This run uses the ASAP7 PDK with modified .lib files. The gates' delay, capacitance and power values were changed, so the results differ from those of the original ASAP7. The other PDK files (.lef, .gds, wire RC) are unchanged.

[src/rtl/hamming_pkg.sv]
// Shared sizing helpers for the streaming Hamming encoder.
// Defining HAMMING_SECDED_EN adds an overall-parity MSB to every segment codeword.
package hamming_pkg;

`ifdef HAMMING_SECDED_EN
  localparam bit SecdedEn = 1'b1;
`else
  localparam bit SecdedEn = 1'b0;
`endif

  // Smallest r with 2^r >= seg_w + r + 1.
  function automatic int unsigned hamming_r(input int unsigned seg_w);
    int unsigned r;
    r = 1;
    while ((32'd1 << r) < seg_w + r + 1) r = r + 1;
    return r;
  endfunction

  function automatic int unsigned hamming_cw_w(input int unsigned seg_w, input bit secded);
    return seg_w + hamming_r(seg_w) + (secded ? 32'd1 : 32'd0);
  endfunction

  function automatic bit is_pow2(input int unsigned p);
    return (p != 0) && ((p & (p - 1)) == 0);
  endfunction

  // Data positions (1-based p, stored at bit p-1) covered by the parity bit at 2^j.
  function automatic logic [63:0] parity_mask(input int unsigned j, input int unsigned w);
    logic [63:0] m;
    m = '0;
    for (int unsigned p = 1; p <= w; p++) begin
      if (!is_pow2(p) && (((p >> j) & 32'd1) != 0)) m = m | (64'd1 << (p - 1));
    end
    return m;
  endfunction

endpackage

[src/rtl/hamming_seg_enc.sv]
// Combinational Hamming encoder for one SEG_W-bit segment.
// With HAMMING_SECDED_EN the codeword gains an overall even-parity MSB.
module hamming_seg_enc
  import hamming_pkg::*;
#(
  parameter int unsigned SEG_W = 4,
  localparam int unsigned CW_W = hamming_cw_w(SEG_W, SecdedEn)
) (
  input  logic [SEG_W-1:0] data_i,
  output logic [CW_W-1:0]  code_o
);

  localparam int unsigned HamW = SEG_W + hamming_r(SEG_W);

  logic [HamW-1:0] dpos;
  logic [HamW-1:0] ham;

  for (genvar p = 1; p <= HamW; p++) begin : g_pos
    if (is_pow2(p)) begin : g_par
      localparam logic [63:0] Mask = parity_mask($clog2(p), HamW);
      assign dpos[p-1] = 1'b0;
      assign ham[p-1]  = ^(dpos & Mask[HamW-1:0]);
    end else begin : g_dat
      // Non-power-of-2 position p carries data bit p-1-ceil(log2(p)).
      assign dpos[p-1] = data_i[p-1-$clog2(p)];
      assign ham[p-1]  = dpos[p-1];
    end
  end

`ifdef HAMMING_SECDED_EN
  assign code_o = {^ham, ham};
`else
  assign code_o = ham;
`endif

endmodule

[src/rtl/hamming_stream_enc.sv]
// Two-stage valid/ready Hamming encoder: S1 holds the raw word, S2 the encoded word.
// HAMMING_SECDED_EN selects the SECDED codeword format (see hamming_pkg).
module hamming_stream_enc
  import hamming_pkg::*;
#(
  parameter int unsigned DATA_W = 16,
  parameter int unsigned SEG_W  = 4,
  parameter int unsigned CNT_W  = 16,
  localparam int unsigned CW_W  = hamming_cw_w(SEG_W, SecdedEn),
  localparam int unsigned OUT_W = (DATA_W / SEG_W) * CW_W
) (
  input  logic              i_SCLK,
  input  logic              i_RESET,
  input  logic [DATA_W-1:0] i_DATA,
  input  logic              i_VALID,
  output logic              o_READY,
  output logic [OUT_W-1:0]  o_DATA,
  output logic              o_VALID,
  input  logic              i_READY,
  input  logic              i_CNT_CLR,
  output logic [CNT_W-1:0]  o_WORD_CNT
);

  localparam int unsigned NumSeg = DATA_W / SEG_W;

  if ((DATA_W % SEG_W) != 0) begin : g_bad_data_w
    $error("DATA_W must be an integer multiple of SEG_W");
  end
  if (SEG_W < 2 || SEG_W > 57) begin : g_bad_seg_w
    $error("SEG_W must lie in 2..57");
  end

  logic              s1_v_q, s1_v_d;
  logic [DATA_W-1:0] s1_data_q, s1_data_d;
  logic              s2_v_q, s2_v_d;
  logic [OUT_W-1:0]  s2_data_q, s2_data_d;
  logic [CNT_W-1:0]  cnt_q, cnt_d;
  logic [OUT_W-1:0]  enc;
  logic              s1_load, s2_load, in_hs, out_hs;

  for (genvar k = 0; k < NumSeg; k++) begin : g_seg
    hamming_seg_enc #(
      .SEG_W (SEG_W)
    ) u_seg_enc (
      .data_i (s1_data_q[k*SEG_W +: SEG_W]),
      .code_o (enc[k*CW_W +: CW_W])
    );
  end

  // Ready ripples back combinationally from i_READY so a full pipe never bubbles.
  assign s2_load = ~s2_v_q | i_READY;
  assign s1_load = ~s1_v_q | s2_load;
  assign in_hs   = i_VALID & s1_load;
  assign out_hs  = s2_v_q & i_READY;

  always_comb begin
    s1_v_d    = s1_v_q;
    s1_data_d = s1_data_q;
    s2_v_d    = s2_v_q;
    s2_data_d = s2_data_q;
    cnt_d     = cnt_q;
    if (s1_load) begin
      s1_v_d = i_VALID;
      if (in_hs) s1_data_d = i_DATA;
    end
    if (s2_load) begin
      s2_v_d = s1_v_q;
      if (s1_v_q) s2_data_d = enc;
    end
    if (i_CNT_CLR) begin
      cnt_d = '0;
    end else if (out_hs) begin
      cnt_d = cnt_q + CNT_W'(1);
    end
  end

  always_ff @(posedge i_SCLK) begin
    if (i_RESET) begin
      s1_v_q    <= 1'b0;
      s1_data_q <= '0;
      s2_v_q    <= 1'b0;
      s2_data_q <= '0;
      cnt_q     <= '0;
    end else begin
      s1_v_q    <= s1_v_d;
      s1_data_q <= s1_data_d;
      s2_v_q    <= s2_v_d;
      s2_data_q <= s2_data_d;
      cnt_q     <= cnt_d;
    end
  end

  assign o_READY    = s1_load;
  assign o_DATA     = s2_data_q;
  assign o_VALID    = s2_v_q;
  assign o_WORD_CNT = cnt_q;

endmodule

[config.mk]
export PLATFORM = asap7
export DESIGN_NAME = hamming_stream_enc
export DESIGN_NICKNAME = d
export VERILOG_FILES = /design/src/rtl/hamming_pkg.sv /design/src/rtl/hamming_seg_enc.sv /design/src/rtl/hamming_stream_enc.sv
export SDC_FILE = /design/constraint.sdc
export NUM_CORES = 1
export LEC_CHECK = 0
export BUFFER_PORTS_ARGS = -buffer_cell BUFx4_ASAP7_75t_R
export CORE_MARGIN = 2
export CORE_UTILIZATION = 50
export CORNER = WC
export CTS_CLUSTER_DIAMETER = 50
export DETAILED_ROUTE_END_ITERATION = 12
export PLACE_DENSITY = 0.88
export SKIP_CTS_REPAIR_TIMING = 1
export SYNTH_ARGS = -nofsm -noshare
export SYNTH_HDL_FRONTEND = slang
export SYNTH_SLANG_ARGS = --single-unit
export TNS_END_PERCENT = 30
export WC_NLDM_LIB_FILES = /design/modified/asap7sc7p5t_AO_RVT_SS_nldm_211120.lib /design/modified/asap7sc7p5t_INVBUF_RVT_SS_nldm_220122.lib /design/modified/asap7sc7p5t_OA_RVT_SS_nldm_211120.lib /design/modified/asap7sc7p5t_SIMPLE_RVT_SS_nldm_211120.lib /design/modified/asap7sc7p5t_SEQ_RVT_SS_nldm_220123.lib
[constraint.sdc]
# times in ps, capacitances in fF
create_clock -name i_SCLK -period 414 [get_ports i_SCLK]
set_input_delay 41.4 -clock i_SCLK [delete_from_list [all_inputs] [get_ports i_SCLK]]
set_output_delay 41.4 -clock i_SCLK [all_outputs]
set_load 2 [all_outputs]
[asap7_excerpts/config.mk]
# Some lines of asap7/config.mk
# The design's config.mk overrides what is set with ?=.
export DONT_USE_CELLS          = *x1p*_ASAP7* *xp*_ASAP7*
export DONT_USE_CELLS          += SDF* ICG*
export PLACE_DENSITY ?= 0.60
export MIN_ROUTING_LAYER       ?= M2
export MIN_CLK_ROUTING_LAYER   ?= M4
export MAX_ROUTING_LAYER       ?= M7
[asap7_excerpts/tech.lef]
# Some lines of asap7/lef/asap7_tech_1x_201209.lef
LAYER M2
  TYPE ROUTING ;
  DIRECTION HORIZONTAL ;
  WIDTH 0.018 ;
  PITCH 0.045 0.036 ;
END M2
LAYER M3
  TYPE ROUTING ;
  DIRECTION VERTICAL ;
  PITCH 0.036 ;
  WIDTH 0.018 ;
END M3
LAYER M4
  TYPE ROUTING ;
  DIRECTION HORIZONTAL ;
  PITCH 0.048 ;
  WIDTH 0.024 ;
END M4
LAYER M5
  TYPE ROUTING ;
  DIRECTION VERTICAL ;
  PITCH 0.048 ;
  WIDTH 0.024 ;
END M5
LAYER M6
  TYPE ROUTING ;
  DIRECTION HORIZONTAL ;
  PITCH 0.064 ;
  WIDTH 0.032 ;
END M6
LAYER M7
  TYPE ROUTING ;
  DIRECTION VERTICAL ;
  PITCH 0.064 ;
  WIDTH 0.032 ;
  TYPE ROUTING ;
  DIRECTION VERTICAL ;
END M7
# Some lines of asap7/lef/asap7sc7p5t_28_R_1x_220121a.lef
SITE asap7sc7p5t
  CLASS CORE ;
  SIZE 0.054 BY 0.270 ;
END asap7sc7p5t
[asap7_excerpts/setRC.tcl]
# Some lines of asap7/setRC.tcl
# kohm/um and fF/um, for estimates until the routed wires are extracted.
set_layer_rc -layer M2 -resistance 4.62311E-02 -capacitance 1.84542E-01
set_layer_rc -layer M3 -resistance 3.63251E-02 -capacitance 1.53955E-01
set_layer_rc -layer M4 -resistance 2.03083E-02 -capacitance 1.89434E-01
set_layer_rc -layer M5 -resistance 1.93005E-02 -capacitance 1.71593E-01
set_layer_rc -layer M6 -resistance 1.18619E-02 -capacitance 1.76146E-01
set_layer_rc -layer M7 -resistance 1.25311E-02 -capacitance 1.47030E-01
set_wire_rc -signal -resistance 3.23151E-02 -capacitance 1.73323E-01
set_wire_rc -clock -resistance 5.13971E-02 -capacitance 1.44549E-01
[asap7_excerpts/modified/cells.lib]
/* modified .lib (not the original values) */
/* Excerpt of the modified library that the flow read. It holds, for a selection of cell families,
   the type with the most total area after synthesis of the first run. Some cells of the worst setup
   path after layout of the first run are included. Delay tables are given for some arcs of that
   path, cut to the rows and columns near its slews and loads. The other tables are samples, cut to
   their first index points. All files have the units and conditions of the first. Other cells,
   attributes and tables are omitted. */
/* /design/modified/asap7sc7p5t_AO_RVT_SS_nldm_211120.lib (modified) */
library (asap7sc7p5t_AO_RVT_SS_nldm_211120) {
  delay_model : table_lookup;
  capacitive_load_unit (1,ff);
  leakage_power_unit : "1pW";
  time_unit : "1ps";
  voltage_unit : "1V";
  nom_voltage : 0.63;
  lu_table_template (delay_template_7x7_x1) {
    variable_1 : input_net_transition;
    variable_2 : total_output_net_capacitance;
  }
  cell (AOI21x1_ASAP7_75t_R) {
    area : 0.11664;
    leakage_power () {
      value : 904.385;
    }
    pin (Y) {
      direction : output;
      function : "(!A1 * !B) + (!A2 * !B)";
      timing () {
        related_pin : "A1";
        timing_sense : negative_unate;
        timing_type : combinational;
        cell_rise (delay_template_7x7_x1) {
          index_1 ("5, 10");
          index_2 ("0.36, 0.72, 1.44");
          values ( \
            "17.4645, 21.0289, 27.8919", \
            "19.1884, 22.7788, 29.7411" \
          );
        }
      }
    }
    pin (A1) {
      direction : input;
      capacitance : 1.02945;
    }
    pin (A2) {
      direction : input;
      capacitance : 0.885352;
    }
    pin (B) {
      direction : input;
      capacitance : 1.06635;
    }
  }
}
/* /design/modified/asap7sc7p5t_INVBUF_RVT_SS_nldm_220122.lib (modified) */
library (asap7sc7p5t_INVBUF_RVT_SS_nldm_211120) {
  lu_table_template (delay_template_7x7_x1) {
    variable_1 : input_net_transition;
    variable_2 : total_output_net_capacitance;
  }
  cell (BUFx2_ASAP7_75t_R) {
    area : 0.0729;
    leakage_power () {
      value : 1225.84;
    }
    pin (Y) {
      direction : output;
      function : "A";
      timing () {
        related_pin : "A";
        timing_sense : positive_unate;
        timing_type : combinational;
        cell_rise (delay_template_7x7_x1) {
          index_1 ("5, 10, 20");
          index_2 ("1.44, 2.88, 5.76");
          values ( \
            "26.1156, 31.7841, 42.121", \
            "28.1455, 33.8394, 44.0699", \
            "31.9898, 37.6323, 47.9787" \
          );
        }
      }
    }
    pin (A) {
      direction : input;
      capacitance : 0.430525;
    }
  }
  cell (INVx1_ASAP7_75t_R) {
    area : 0.04374;
    leakage_power () {
      value : 346.507;
    }
    pin (Y) {
      direction : output;
      function : "!A";
      timing () {
        related_pin : "A";
        timing_sense : negative_unate;
        timing_type : combinational;
        cell_rise (delay_template_7x7_x1) {
          index_1 ("5, 10, 20");
          index_2 ("0.72, 1.44");
          values ( \
            "14.0098, 20.6189", \
            "16.5048, 23.1594", \
            "21.4461, 28.2406" \
          );
        }
      }
    }
    pin (A) {
      direction : input;
      capacitance : 0.520889;
    }
  }
}
/* /design/modified/asap7sc7p5t_OA_RVT_SS_nldm_211120.lib (modified) */
library (asap7sc7p5t_OA_RVT_SS_nldm_211120) {
  lu_table_template (delay_template_7x7_x1) {
    variable_1 : input_net_transition;
    variable_2 : total_output_net_capacitance;
  }
  power_lut_template (power_template_7x7_x1) {
    variable_1 : input_transition_time;
    variable_2 : total_output_net_capacitance;
  }
  cell (OA211x2_ASAP7_75t_R) {
    area : 0.11664;
    leakage_power () {
      value : 1773.33;
    }
    pin (Y) {
      direction : output;
      function : "(A1 * B * C) + (A2 * B * C)";
      internal_power () {
        related_pin : "C";
        when : "(!A1 * A2 * B)";
        rise_power (power_template_7x7_x1) {
          index_1 ("5, 10");
          index_2 ("1.44, 2.88");
          values ( \
            "0.128342, 0.131705", \
            "0.127738, 0.131111" \
          );
        }
      }
    }
    pin (A1) {
      direction : input;
      capacitance : 0.393691;
    }
    pin (A2) {
      direction : input;
      capacitance : 0.418821;
    }
    pin (B) {
      direction : input;
      capacitance : 0.3175;
    }
    pin (C) {
      direction : input;
      capacitance : 0.326386;
    }
  }
  cell (OA21x2_ASAP7_75t_R) {
    area : 0.10206;
    pin (Y) {
      direction : output;
      function : "(A1 * B) + (A2 * B)";
      timing () {
        related_pin : "A1";
        timing_sense : positive_unate;
        timing_type : combinational;
        cell_fall (delay_template_7x7_x1) {
          index_1 ("20, 40, 80");
          index_2 ("1.44, 2.88, 5.76");
          values ( \
            "62.6237, 70.9563, 84.5828", \
            "70.0754, 78.353, 91.991", \
            "82.1738, 90.9209, 104.847" \
          );
        }
      }
    }
    pin (A1) {
      direction : input;
      capacitance : 0.446314;
    }
    pin (A2) {
      direction : input;
      capacitance : 0.472344;
    }
    pin (B) {
      direction : input;
      capacitance : 0.462499;
    }
  }
}
/* /design/modified/asap7sc7p5t_SIMPLE_RVT_SS_nldm_211120.lib (modified) */
library (asap7sc7p5t_SIMPLE_RVT_SS_nldm_211120) {
  lu_table_template (delay_template_7x7_x1) {
    variable_1 : input_net_transition;
    variable_2 : total_output_net_capacitance;
  }
  power_lut_template (power_template_7x7_x1) {
    variable_1 : input_transition_time;
    variable_2 : total_output_net_capacitance;
  }
  cell (AND3x1_ASAP7_75t_R) {
    area : 0.08748;
    leakage_power () {
      value : 1176.08;
    }
    pin (Y) {
      direction : output;
      function : "(A * B * C)";
      timing () {
        related_pin : "A";
        timing_sense : positive_unate;
        timing_type : combinational;
        cell_rise (delay_template_7x7_x1) {
          index_1 ("5, 10");
          index_2 ("0.72, 1.44, 2.88");
          values ( \
            "30.4212, 35.9553, 45.5561", \
            "31.5695, 37.071, 46.6992" \
          );
        }
      }
    }
    pin (A) {
      direction : input;
      capacitance : 0.537695;
    }
    pin (B) {
      direction : input;
      capacitance : 0.50091;
    }
    pin (C) {
      direction : input;
      capacitance : 0.500136;
    }
  }
  cell (NAND2x1_ASAP7_75t_R) {
    area : 0.08748;
    leakage_power () {
      value : 734.328;
    }
    pin (Y) {
      direction : output;
      function : "(!A) + (!B)";
      timing () {
        related_pin : "A";
        timing_sense : negative_unate;
        timing_type : combinational;
        cell_rise (delay_template_7x7_x1) {
          index_1 ("5, 10");
          index_2 ("0.72, 1.44");
          values ( \
            "16.7568, 22.0701", \
            "18.5974, 23.9564" \
          );
        }
      }
    }
    pin (A) {
      direction : input;
      capacitance : 0.943397;
    }
    pin (B) {
      direction : input;
      capacitance : 0.942933;
    }
  }
  cell (NOR3x1_ASAP7_75t_R) {
    area : 0.16038;
    leakage_power () {
      value : 838.106;
    }
    pin (Y) {
      direction : output;
      function : "(!A * !B * !C)";
      timing () {
        related_pin : "A";
        timing_sense : negative_unate;
        timing_type : combinational;
        cell_rise (delay_template_7x7_x1) {
          index_1 ("5, 10, 20");
          index_2 ("0.72, 1.44, 2.88");
          values ( \
            "16.3976, 22.0797, 33.1286", \
            "17.6552, 23.3988, 34.5076", \
            "20.7239, 26.3082, 37.54" \
          );
        }
      }
    }
    pin (A) {
      direction : input;
      capacitance : 1.22428;
    }
    pin (B) {
      direction : input;
      capacitance : 1.18676;
    }
    pin (C) {
      direction : input;
      capacitance : 1.14209;
    }
  }
  cell (OR3x1_ASAP7_75t_R) {
    area : 0.08748;
    leakage_power () {
      value : 877.27;
    }
    pin (Y) {
      direction : output;
      function : "(A) + (B) + (C)";
      timing () {
        related_pin : "A";
        timing_sense : positive_unate;
        timing_type : combinational;
        cell_fall (delay_template_7x7_x1) {
          index_1 ("40, 80");
          index_2 ("2.88, 5.76");
          values ( \
            "58.8566, 73.2791", \
            "68.2348, 82.8134" \
          );
        }
      }
    }
    pin (A) {
      direction : input;
      capacitance : 0.505245;
    }
    pin (B) {
      direction : input;
      capacitance : 0.470031;
    }
    pin (C) {
      direction : input;
      capacitance : 0.47051;
    }
  }
  cell (OR5x1_ASAP7_75t_R) {
    area : 0.11664;
    pin (Y) {
      direction : output;
      function : "(A) + (B) + (C) + (D) + (E)";
      timing () {
        related_pin : "C";
        timing_sense : positive_unate;
        timing_type : combinational;
        cell_fall (delay_template_7x7_x1) {
          index_1 ("40, 80");
          index_2 ("1.44, 2.88, 5.76");
          values ( \
            "74.9579, 85.3549, 102.155", \
            "81.0482, 91.427, 108.186" \
          );
        }
      }
    }
    pin (A) {
      direction : input;
      capacitance : 0.444413;
    }
    pin (B) {
      direction : input;
      capacitance : 0.39996;
    }
    pin (C) {
      direction : input;
      capacitance : 0.398538;
    }
    pin (D) {
      direction : input;
      capacitance : 0.399716;
    }
    pin (E) {
      direction : input;
      capacitance : 0.433936;
    }
  }
  cell (XNOR2x2_ASAP7_75t_R) {
    area : 0.16038;
    leakage_power () {
      value : 2099.17;
    }
    pin (Y) {
      direction : output;
      function : "(A * B) + (!A * !B)";
      timing () {
        related_pin : "A";
        timing_sense : positive_unate;
        timing_type : combinational;
        when : "B";
        cell_rise (delay_template_7x7_x1) {
          index_1 ("5, 10, 20");
          index_2 ("1.44, 2.88");
          values ( \
            "38.0266, 45.0444", \
            "39.6047, 46.625", \
            "42.7151, 49.7225" \
          );
        }
      }
      internal_power () {
        related_pin : "B";
        when : "!A";
        rise_power (power_template_7x7_x1) {
          index_1 ("5, 10");
          index_2 ("1.44, 2.88, 5.76");
          values ( \
            "0.311224, 0.315665, 0.319963", \
            "0.308377, 0.312723, 0.317038" \
          );
        }
      }
    }
    pin (A) {
      direction : input;
      capacitance : 1.01948;
    }
    pin (B) {
      direction : input;
      capacitance : 0.970434;
    }
  }
}
/* /design/modified/asap7sc7p5t_SEQ_RVT_SS_nldm_220123.lib (modified) */
library (asap7sc7p5t_SEQ_RVT_SS_nldm_220123) {
  lu_table_template (delay_template_7x7) {
    variable_1 : input_net_transition;
    variable_2 : total_output_net_capacitance;
  }
  power_lut_template (passive_power_template_7x1) {
    variable_1 : input_transition_time;
  }
  cell (DFFHQNx1_ASAP7_75t_R) {
    area : 0.2916;
    leakage_power () {
      value : 2676;
    }
    pin (QN) {
      direction : output;
      function : "IQN";
      timing () {
        related_pin : "CLK";
        timing_sense : non_unate;
        timing_type : rising_edge;
        cell_fall (delay_template_7x7) {
          index_1 ("20, 40, 80");
          index_2 ("1.44, 2.88");
          values ( \
            "104.175, 120.658", \
            "112.778, 129.265", \
            "126.173, 142.652" \
          );
        }
      }
    }
    pin (CLK) {
      direction : input;
      capacitance : 0.442172;
      internal_power () {
        when : "(!D * !QN)";
        fall_power (passive_power_template_7x1) {
          index_1 ("5, 10, 20");
          values ( \
            "0.67244, 0.669307, 0.663202" \
          );
        }
      }
    }
    pin (D) {
      direction : input;
      capacitance : 0.519479;
    }
    ff (IQN,IQNN) {
      clocked_on : "CLK";
      next_state : "!D";
    }
  }
}
(results with the modified .lib)
# == Cells and area after synthesis of the first run, for the excerpt's cell types ==
# synth_cell_usage
cell_type,n,total_area_um2
DFFHQNx1,62,18.079
OA211x2,44,5.132
XNOR2x2,25,4.010
NAND2x1,45,3.937
BUFx2,49,3.572
INVx1,49,2.143
OR3x1,12,1.050
AND3x1,9,0.787
OR5x1,4,0.467
NOR3x1,2,0.321
OA21x2,3,0.306
AOI21x1,1,0.117
types not in the excerpt (10),47,5.205
all cells,352,45.125

# == Cell delays on the worst setup path of the routed design of the first run ==
# Loads are pin plus wire capacitance. Wire resistance can move a delay away from a plain table lookup.
# layout_launch
path_kind,register -> register
launch_clock_arrival_ps,94.7
# layout_path_arcs
cell_type,arc,edges,wire_delay_in_ps,input_transition_ps,load_cap_fF,cell_delay_ps,t_out_ps
DFFHQNx1,CLK to QN,rise to fall,0.0,51.9,1.90,122.0,216.6
OR3x1,A to Y,fall to fall,0.2,57.6,3.02,63.5,280.3
OR5x1,C to Y,fall to fall,0.3,40.1,4.19,92.8,373.5
OA21x2,A1 to Y,fall to fall,0.4,60.1,0.50,70.6,444.5
OA21x2,A1 to Y,fall to fall,0.0,22.3,0.60,58.6,503.2
# layout_capture
arrival_ps,503.2
t_required_ps,515.1
path_slack_ps,11.9

(results with the modified .lib)
==> results of run 1 <==
==> power by group <==
part | total, uW | switching (uW) | internal (uW)
clock | 87.6 | 48.6 | 38.9
sequential | 225 | 4.58 | 221
combinational | 56.2 | 23.2 | 32.7
==> placed cells by master, fill, tap and decap left out <==
cell type	count
AND2x2	5
AND3x1	9
AO21x1	1
AOI21x1	1
BUFx12f	1
BUFx2	13
BUFx3	21
BUFx4	68
BUFx6f	4
DFFHQNx1	62
INVx1	48
INVx2	1
INVx3	4
NAND2x1	45
NAND2x2	1
NOR2x1	3
NOR3x1	2
OA211x2	44
OA21x2	3
OAI21x1	9
OR2x2	2
OR3x1	12
OR4x1	5
OR5x1	4
XNOR2x2	25
==> cells by family after synthesis <==
family                 after synthesis  share of synthesized area (%)
XOR/XNOR                            25                          8.885
AO/OA/AOI/OAI                       58                          14.83
AND/OR/NAND/NOR                     88                          17.93
flip-flops                          62                          40.06
buffers and inverters              119                          18.29
==> worst max-delay path: stages, from the launching register on <==
cell and delay, ps:
DFFHQNx1 122, OR3x1 64, OR5x1 93, OA21x2 71, OA21x2 59
==> flip-flops by register name (all words and copies together) (netlist names) <==
register	cells
s1_data_q	16
s1_v_q	1
o_VALID	1
o_DATA	28
o_WORD_CNT	16
==> final timing paths <==
path	to	slack, ps	depth (start not counted)
setup / recovery	o_WORD_CNT[13]$_SDFFE_PP0P_	12	4
hold reg to reg	o_WORD_CNT[15]$_SDFFE_PP0P_	132	2
setup reg to reg	o_WORD_CNT[13]$_SDFFE_PP0P_	12	4
hold / removal	o_WORD_CNT[15]$_SDFFE_PP0P_	9	4
==> per-layer routing <==
metal	GRT usage [%]	up-vias	routed length, um
M5	2.796	0	51
M2	10.45	1457	289
M6	0	0	0
M4	1.922	48	53
M7	0	-	0
M1	-	1159	-
M3	11.15	135	402
==> cell type report <==
cell class              instances  area (sq um)  area share [%]
multi-input cells             171         18.79           36.23
clock inverters                 4        0.2916          0.5621
flip-flops and latches         62         18.08           34.85
well taps                      68         1.983           3.822
inverters                      49         2.158           4.160
repair buffers                 95         9.448           18.21
clock buffers                  12         1.123           2.164
==> per-stage QoR <==
stage	cell area, sq um	setup slack, ps	hold slack, ps	std cells	setup TNS (ps)
after global placement	50.17	20.96	79.10	441	0
final	51.88	11.89	9.389	461	0
after detailed placement	50.17	12.21	80.20	441	0
after floorplan	45.42	-8.814	32.36	352	-79.47
after global routing	51.88	0.09365	2.765	461	0
after CTS	51.58	9.108	-35.35	457	0
==> impl_metrics.csv, run 1 <==
group,metric,value,unit
status,status,"finished clean",
routing,remaining_drc_errors,0,
place,gp_congestion,0.5643,
layout,drive_above_1_share,48.85,%
die,placementRows,34,
die,die_h,13.50,um
critical_path,worstPathArrival,503,ps
clocking,clk_pin_slew,52,ps
routing,via_count,2799,
timing,layout_worst_path_cycle_share,97.13,%
yosys,synth_top_cell_area_share,40.06,%
critical_path,start_kind,"register",
yosys,syn_area_per_cell,0.1282,sq um
timing,hold_violations,0,
run,maxCapViolations,0,
clocking,cts_tree,"done",
yosys,syn_nets,373,
timing,clock.fmax,2487,MHz
critical_path,startpoint,"o_WORD_CNT[0]$_SDFFE_PP0P_",
yosys,seq_area_frac_synth,40.06,%
global_routing,first_global_vias,2756,
routing,first_iter_violations,76,
global_routing,track_usage,5.397,%
yosys,yosysWarningCount,1,
worst_hold_path,hp-start,"i_CNT_CLR",
timing,finalClockSkew,9.672,ps
yosys,synthCells,352,
global_routing,grt_pass1_wl,1282,um
timing,rsz0062_at_grt,"no",
routing,wl_per_cell,1.727,um
die,core,86.26,sq um
yosys,yosysUniqueCellTypes,22,
yosys,ys.flop_type,"DFFHQNx1",
yosys,synth-async-reset-ratio,0,%
clocking,cts_made_buffers,9,
timing,setup_viol,0,
clocking,h-tree-depth,3,
yosys,ys_seq_elements,62,
layout,final_util,60.14,%
die,ios,67,
global_routing,overflow,0,
die,die-width,13.50,um
critical_path,crit_fanout,5,
power_and_ir_drop,power_leakage,0.5075,uW
clocking,cts_sinks,62,
routing,final_antenna_net_count,0,
worst_hold_path,hold_class,"input pin to register",
critical_path,regToRegStartpoint,"o_WORD_CNT[0]$_SDFFE_PP0P_",
critical_path,required,515,ps
global_routing,grt_start_max_net_pins,46,
clocking,clk_latency,96,ps
critical_path,critical_path_class,"register to register",
yosys,synth.area.top_cells,"DFFHQNx1 40%, OA211x2 11%, XNOR2x2 8.9%",
yosys,ys_top_cells_by_count,"62 x DFFHQNx1, 49 x BUFx2, 49 x INVx1",
timing,drv_slew,0,
layout,fill_cells,446,
routing,first_pass_iters,4,
timing,fin_crit,402.1,ps
die,floorplan.initialDensity,52.32,%
place,port_buffers,66,
layout,n_antenna_cell,0,
die,dieArea,182.3,sq um
yosys,syn-cell-area,45.13,sq um
power_and_ir_drop,ir_worst_vdd,2.061,mV
routing,vias_per_cell,6.072,
place,place_hpwl,621,um
layout,area_growth_syn_to_layout,14.96,%
routing,drt_wl_total,796,um
power_and_ir_drop,p_total,369.0,uW
power_and_ir_drop,power_density,7114,nW/um^2
layout,finalNetCount,409,
timing,tightestPinTransition,123.9,ps
yosys,synth_top_area_cell,"DFFHQNx1",
critical_path,endpoint_kind,"register",
clocking,clock_path_buffers,2,
timing,relSlewSlack,61.29,%
clocking,cts_root_buf,"BUFx2",
yosys,synth_most_common_cell,"DFFHQNx1",
Note: power is estimated with default switching activity, not from simulation.
==> run 2, diff against run 1 <==
Settings changed: PLACE_DENSITY 0.88 to 0.85, SETUP_SLACK_MARGIN from default to 30.0.
Clock period 414 ps to 480 ps, I/O delays scaled along.
(results with the modified .lib)
==> impl_metrics.csv, run 2 (synthesized netlist as in run 1, its figures left out) <==
group,metric,value,unit
global_routing,grt_start_max_net_pins,46,
worst_hold_path,hp-start,"i_CNT_CLR",
critical_path,regToRegStartpoint,"o_WORD_CNT[6]$_SDFFE_PP0P_",
routing,final_antenna_net_count,0,
layout,drive_above_1_share,46.40,%
layout,final_cell_mix,"66 x BUFx4, 62 x DFFHQNx1, 48 x INVx1",
timing,hold_violations,0,
critical_path,slowest_delay,139,ps
routing,first_iter_violations,85,
routing,first_pass_iters,3,
power_and_ir_drop,ir_worst_vdd,2.271,mV
die,die_h,13.50,um
global_routing,grt_pass1_wl,1219,um
layout,largest_reg_flops,28,
clocking,cts_sinks,62,
status,status,"finished clean",
layout,area_growth_syn_to_layout,12.89,%
routing,drt_wl_total,754,um
global_routing,track_usage,5.141,%
critical_path,crit_fanout,5,
timing,setup_tns,0,ps
die,die-width,13.50,um
die,ios,67,
timing,finalClockSkew,11.35,ps
place,port_buffers,66,
die,placementRows,34,
global_routing,first_global_vias,2571,
power_and_ir_drop,power_leakage,0.4911,uW
clocking,cts_root_buf,"BUFx2",
critical_path,reg2reg_depth,4,
clocking,h-tree-depth,3,
layout,final_util,59.06,%
critical_path,slowest_stage,"DFFHQNx1",
place,preCtsSetupSlack,73.13,ps
clocking,clock_path_buffers,2,
die,floorplan.initialDensity,52.32,%
timing,setup_ws,62.30,ps
timing,rsz0062_at_grt,"no",
critical_path,required,552,ps
layout,n_antenna_cell,0,
timing,layout_worst_path_cycle_share,87.02,%
clocking,cts_tree,"done",
power_and_ir_drop,power_density,6732,nW/um^2
critical_path,reg2reg_to,"o_WORD_CNT[8]$_SDFFE_PP0P_",
routing,remaining_drc_errors,0,
place,gp_congestion,0.5540,
worst_hold_path,whs_path_depth,4,
worst_hold_path,hold_class,"input pin to register",
routing,wl_per_cell,1.702,um
timing,fin_crit,417.7,ps
clocking,clk_latency,100,ps
layout,finalNetCount,391,
worst_hold_path,hold_end,"o_WORD_CNT[15]$_SDFFE_PP0P_",
routing,vias_per_cell,6.196,
timing,clock.fmax,2394,MHz
routing,via_count,2745,
place,place_hpwl,573.4,um
timing,drv_slew,0,
timing,tightestPinTransition,240.1,ps
place,dpl_cell_area,48.42,sq um
critical_path,start_kind,"register",
timing,setup_viol,0,
critical_path,worstPathArrival,489,ps
clocking,clk_pin_slew,61,ps
die,dieArea,182.3,sq um
timing,relSlewSlack,24.96,%
critical_path,rrSetupSlack,62,ps
run,maxCapViolations,0,
global_routing,overflow,0,
layout,layout_commonest_cell,"BUFx4",
clocking,cts_made_buffers,9,
critical_path,crit_chain,"OR5x1 -> OR4x1 -> XNOR2x2 -> AND2x2",
layout,fin_area,50.94,sq um
critical_path,endpoint_kind,"register",
critical_path,critical_path_class,"register to register",
die,core,86.26,sq um
timing,holdWs,12.78,ps
## run 2: cell count changes in the layout (fill, tap and decap cells not counted)
cell	delta
BUFx12f	+3
BUFx3	-15
BUFx4	-2
BUFx6f	-3
CKINVDCx5p33	+1
INVx3	-4
INVx5	+2
## run 2: routing by layer
layer  up-vias  global-route usage (%)  wire, um
M1        1123                       -         -
M5           0                   2.572        45
M3         153                   10.28       374
M4          54                   2.512        65
M6           0                       0         0
M7           -                       0         0
M2        1415                   9.821       269
## run 2: cell type report
type,instances,area (sq um)
multi-input combinational,171,18.79
clock buffer,13,1.706
timing repair buffer,77,7.698
tap,68,1.983
fill,431,35.31
sequential,62,18.08
inverter,49,2.158
clock inverter,3,0.5249
## run 2: how the worst max path moves through the flow
stage                                              to                  startpoint  slack (ps)  depth (start not counted)
after global routing           o_DATA[8]$_SDFFE_PP0P_        o_VALID$_SDFFE_PP0P_          40                          5
after CTS                 o_WORD_CNT[13]$_SDFFE_PP0P_  o_WORD_CNT[2]$_SDFFE_PP0P_          64                          4
after detailed placement  o_WORD_CNT[13]$_SDFFE_PP0P_  o_WORD_CNT[2]$_SDFFE_PP0P_          73                          4
final                      o_WORD_CNT[8]$_SDFFE_PP0P_  o_WORD_CNT[6]$_SDFFE_PP0P_          62                          4
after global placement    o_WORD_CNT[13]$_SDFFE_PP0P_  o_WORD_CNT[2]$_SDFFE_PP0P_          79                          4
after floorplan               o_DATA[26]$_SDFFE_PP0P_        o_VALID$_SDFFE_PP0P_          55                          8
## run 2: power by group
| part | total [uW] | internal, uW | switching, uW |
|---|---|---|---|
| clock network | 102 | 54.7 | 47.7 |
| registers | 195 | 190 | 4.91 |
| logic | 45.2 | 26.5 | 18.3 |
| total | 343 | 271 | 71.0 |
## run 2: worst max-delay path, delay by kind of cell, from the launching register on
family | cells | cell delay (ps)
xor gates and xnor gates | 1 | 63
DFF | 1 | 139
and+or+nand+nor | 3 | 186
## run 2: per-stage QoR
step	power, uW	instances
floorplan	244.0	352
global placement	247.4	423
detailed placement	248.0	423
CTS	343.7	439
global route	350.9	443
finish	342.9	443
==> run 3, diff against run 2 <==
Settings changed: ABC_AREA from default to 1.
(results with the modified .lib)
==> impl_metrics.csv, run 3 <==
group,metric,value,unit
timing,tightestPinTransition,191.2,ps
power_and_ir_drop,switching_share,22.12,%
die,dieArea,178.9,sq um
routing,via_count,2943,
place,gp_congestion,0.5432,
yosys,ys_top_cells_by_count,"62 x DFFHQNx1, 50 x INVx1, 41 x OA21x2",
power_and_ir_drop,pwr-share-seq,58.9,%
timing,layout_worst_path_cycle_share,89.95,%
layout,largest_reg_flops,28,
timing,relSlewSlack,40.26,%
place,port_buffers,66,
timing,finalClockSkew,11.19,ps
layout,area_growth_syn_to_layout,24.11,%
critical_path,required,552,ps
clocking,cts_root_buf,"BUFx2",
place,placedCellCount,452,
layout,finalNetCount,433,
die,floorplan.initialDensity,51.56,%
timing,rsz0062_at_grt,"no",
power_and_ir_drop,power_leakage,0.5004,uW
global_routing,grt_pass1_wl,1369,um
power_and_ir_drop,p_total,333.4,uW
global_routing,first_global_vias,2882,
clocking,clock_path_buffers,2,
critical_path,startpoint,"o_VALID$_SDFFE_PP0P_",
layout,seq_area,18.08,sq um
power_and_ir_drop,p_switching,73.74,uW
yosys,ys_seq_elements,62,
worst_hold_path,hp-start,"i_READY",
worst_hold_path,hold_class,"input pin to register",
routing,drt_wl_total,838,um
timing,drv_slew,0,
routing,vias_per_cell,6.068,
status,status,"finished clean",
layout,final_cell_mix,"66 x BUFx4, 62 x DFFHQNx1, 48 x INVx1",
timing,holdWs,20.15,ps
die,ios,67,
critical_path,crit_fanout,17,
yosys,synth_most_common_cell,"DFFHQNx1",
yosys,syn_area_per_cell,0.1336,sq um
yosys,syn_nets,350,
critical_path,regToRegStartpoint,"o_VALID$_SDFFE_PP0P_",
routing,first_pass_iters,2,
die,core,85.26,sq um
timing,setup_viol,0,
clocking,clk_pin_slew,61,ps
yosys,synth_top_area_cell,"DFFHQNx1",
critical_path,worstPathArrival,504,ps
layout,n_antenna_cell,0,
layout,multi_input_area,21.64,sq um
routing,remaining_drc_errors,0,
yosys,ys.flop_type,"DFFHQNx1",
critical_path,endpoint_kind,"register",
power_and_ir_drop,ir_worst_vdd,1.760,mV
clocking,cts_tree,"done",
layout,drive_above_1_share,44.36,%
layout,fill_cells,404,
layout,layout_commonest_cell,"BUFx4",
die,die-width,13.38,um
routing,final_antenna_net_count,0,
power_and_ir_drop,p_int,259.2,uW
yosys,synth-async-reset-ratio,0,%
clocking,clk_latency,102,ps
yosys,seq_area_frac_synth,41.13,%
power_and_ir_drop,comb_power_share,14.8,%
yosys,syn-cell-area,43.96,sq um
routing,wl_per_cell,1.728,um
timing,setup_tns,0,ps
place,place_hpwl,642.7,um
timing,fin_crit,431.8,ps
yosys,synth.area.top_cells,"DFFHQNx1 41%, OA21x2 9.5%, AOI21x1 8.8%",
run,maxCapViolations,0,
clocking,cts_made_buffers,9,
clocking,h-tree-depth,3,
timing,hold_violations,0,
yosys,yosysUniqueCellTypes,28,
power_and_ir_drop,clkPwrFrac,26.3,%
yosys,synthCells,329,
routing,first_iter_violations,99,
die,die_h,13.38,um
yosys,synth_top_cell_area_share,41.13,%
global_routing,overflow,0,
die,placementRows,34,
critical_path,critical_path_class,"register to register",
global_routing,grt_start_max_net_pins,34,
timing,clock.fmax,2316,MHz
global_routing,track_usage,5.837,%
power_and_ir_drop,power_density,6112,nW/um^2
critical_path,start_kind,"register",
yosys,yosysWarningCount,1,
layout,finalNonFillerCells,485,
clocking,cts_sinks,62,
-- run 3: cell count changes after synthesis, moves of 9 or more --
cell	previous run	this run
AOI21x1	1	33
BUFx2	49	10
XNOR2x2	25	12
NAND3x1	0	9
OA211x2	44	0
NAND2x1	45	14
NOR2x1	3	14
AO21x1	1	19
OA21x2	3	41
AND3x1	9	20
-- run 3: logic make-up (layout without fill, tap and decap cells) --
group / Yosys count / after routing / share of synthesized area (%)
buffers and inverters: 72 / 160 / 9.652
AO/OA/AOI/OAI: 98 / 98 / 23.71
AND/OR/NAND/NOR: 77 / 77 / 18.21
flip-flops: 62 / 62 / 41.13
XOR/XNOR: 20 / 20 / 7.297
-- run 3: worst max-delay path, cell delays in order, from the launching register on --
cell	delay, ps
DFFHQNx1	128
NOR2x2	43
NOR2x1	49
BUFx4f	59
OA21x2	65
OA21x2	54
-- run 3: power groups by stage --
stage	clock network, uW	registers [uW]	logic, uW
6_report	87.8	196	49.3
5_1_grt	92.8	197	51.9
4_1_cts	88.4	196	48.0
3_5_place_dp	0	204	47.8
3_3_place_gp	0	204	47.2
2_1_floorplan	0	203	34.9
-- run 3: cell type report --
class	instances	area share (%)
Clock buffer	11	2.165
Clock inverter	5	0.8819
Inverter	53	4.436
Multi-Input combinational cell	195	39.66
Sequential cell	62	33.14
Tap cell	68	3.634
Timing Repair Buffer	91	16.09
-- run 3: final timing paths --
| path | endpoint | slack, ps | depth (start not counted) |
|---|---|---|---|
| setup / recovery | o_DATA[0]$_SDFFE_PP0P_ | 48 | 5 |
| setup reg to reg | o_DATA[0]$_SDFFE_PP0P_ | 48 | 5 |
| hold reg to reg | o_DATA[27]$_SDFFE_PP0P_ | 104 | 1 |
| hold / removal | s1_v_q$_SDFFE_PP0P_ | 20 | 4 |
-- run 3: per-layer routing --
metal | vias up | track usage (%) | routed length [um]
M1 | 1225 | - | -
M2 | 1524 | 11.47 | 294
M3 | 147 | 11.68 | 419
M4 | 47 | 3.330 | 91
M5 | 0 | 2.010 | 33
M6 | 0 | 0 | 0
M7 | - | 0 | 0
-- run 3: through the flow --
step                area, sq um  util [%]  worst slack, ps
finish                    54.56     63.99            48.24
global route              54.56     63.99            36.61
CTS                       53.23     62.43            32.74
detailed placement        51.57     60.48            51.83
global placement          51.57     60.48            57.54
floorplan                 43.96         -            47.43
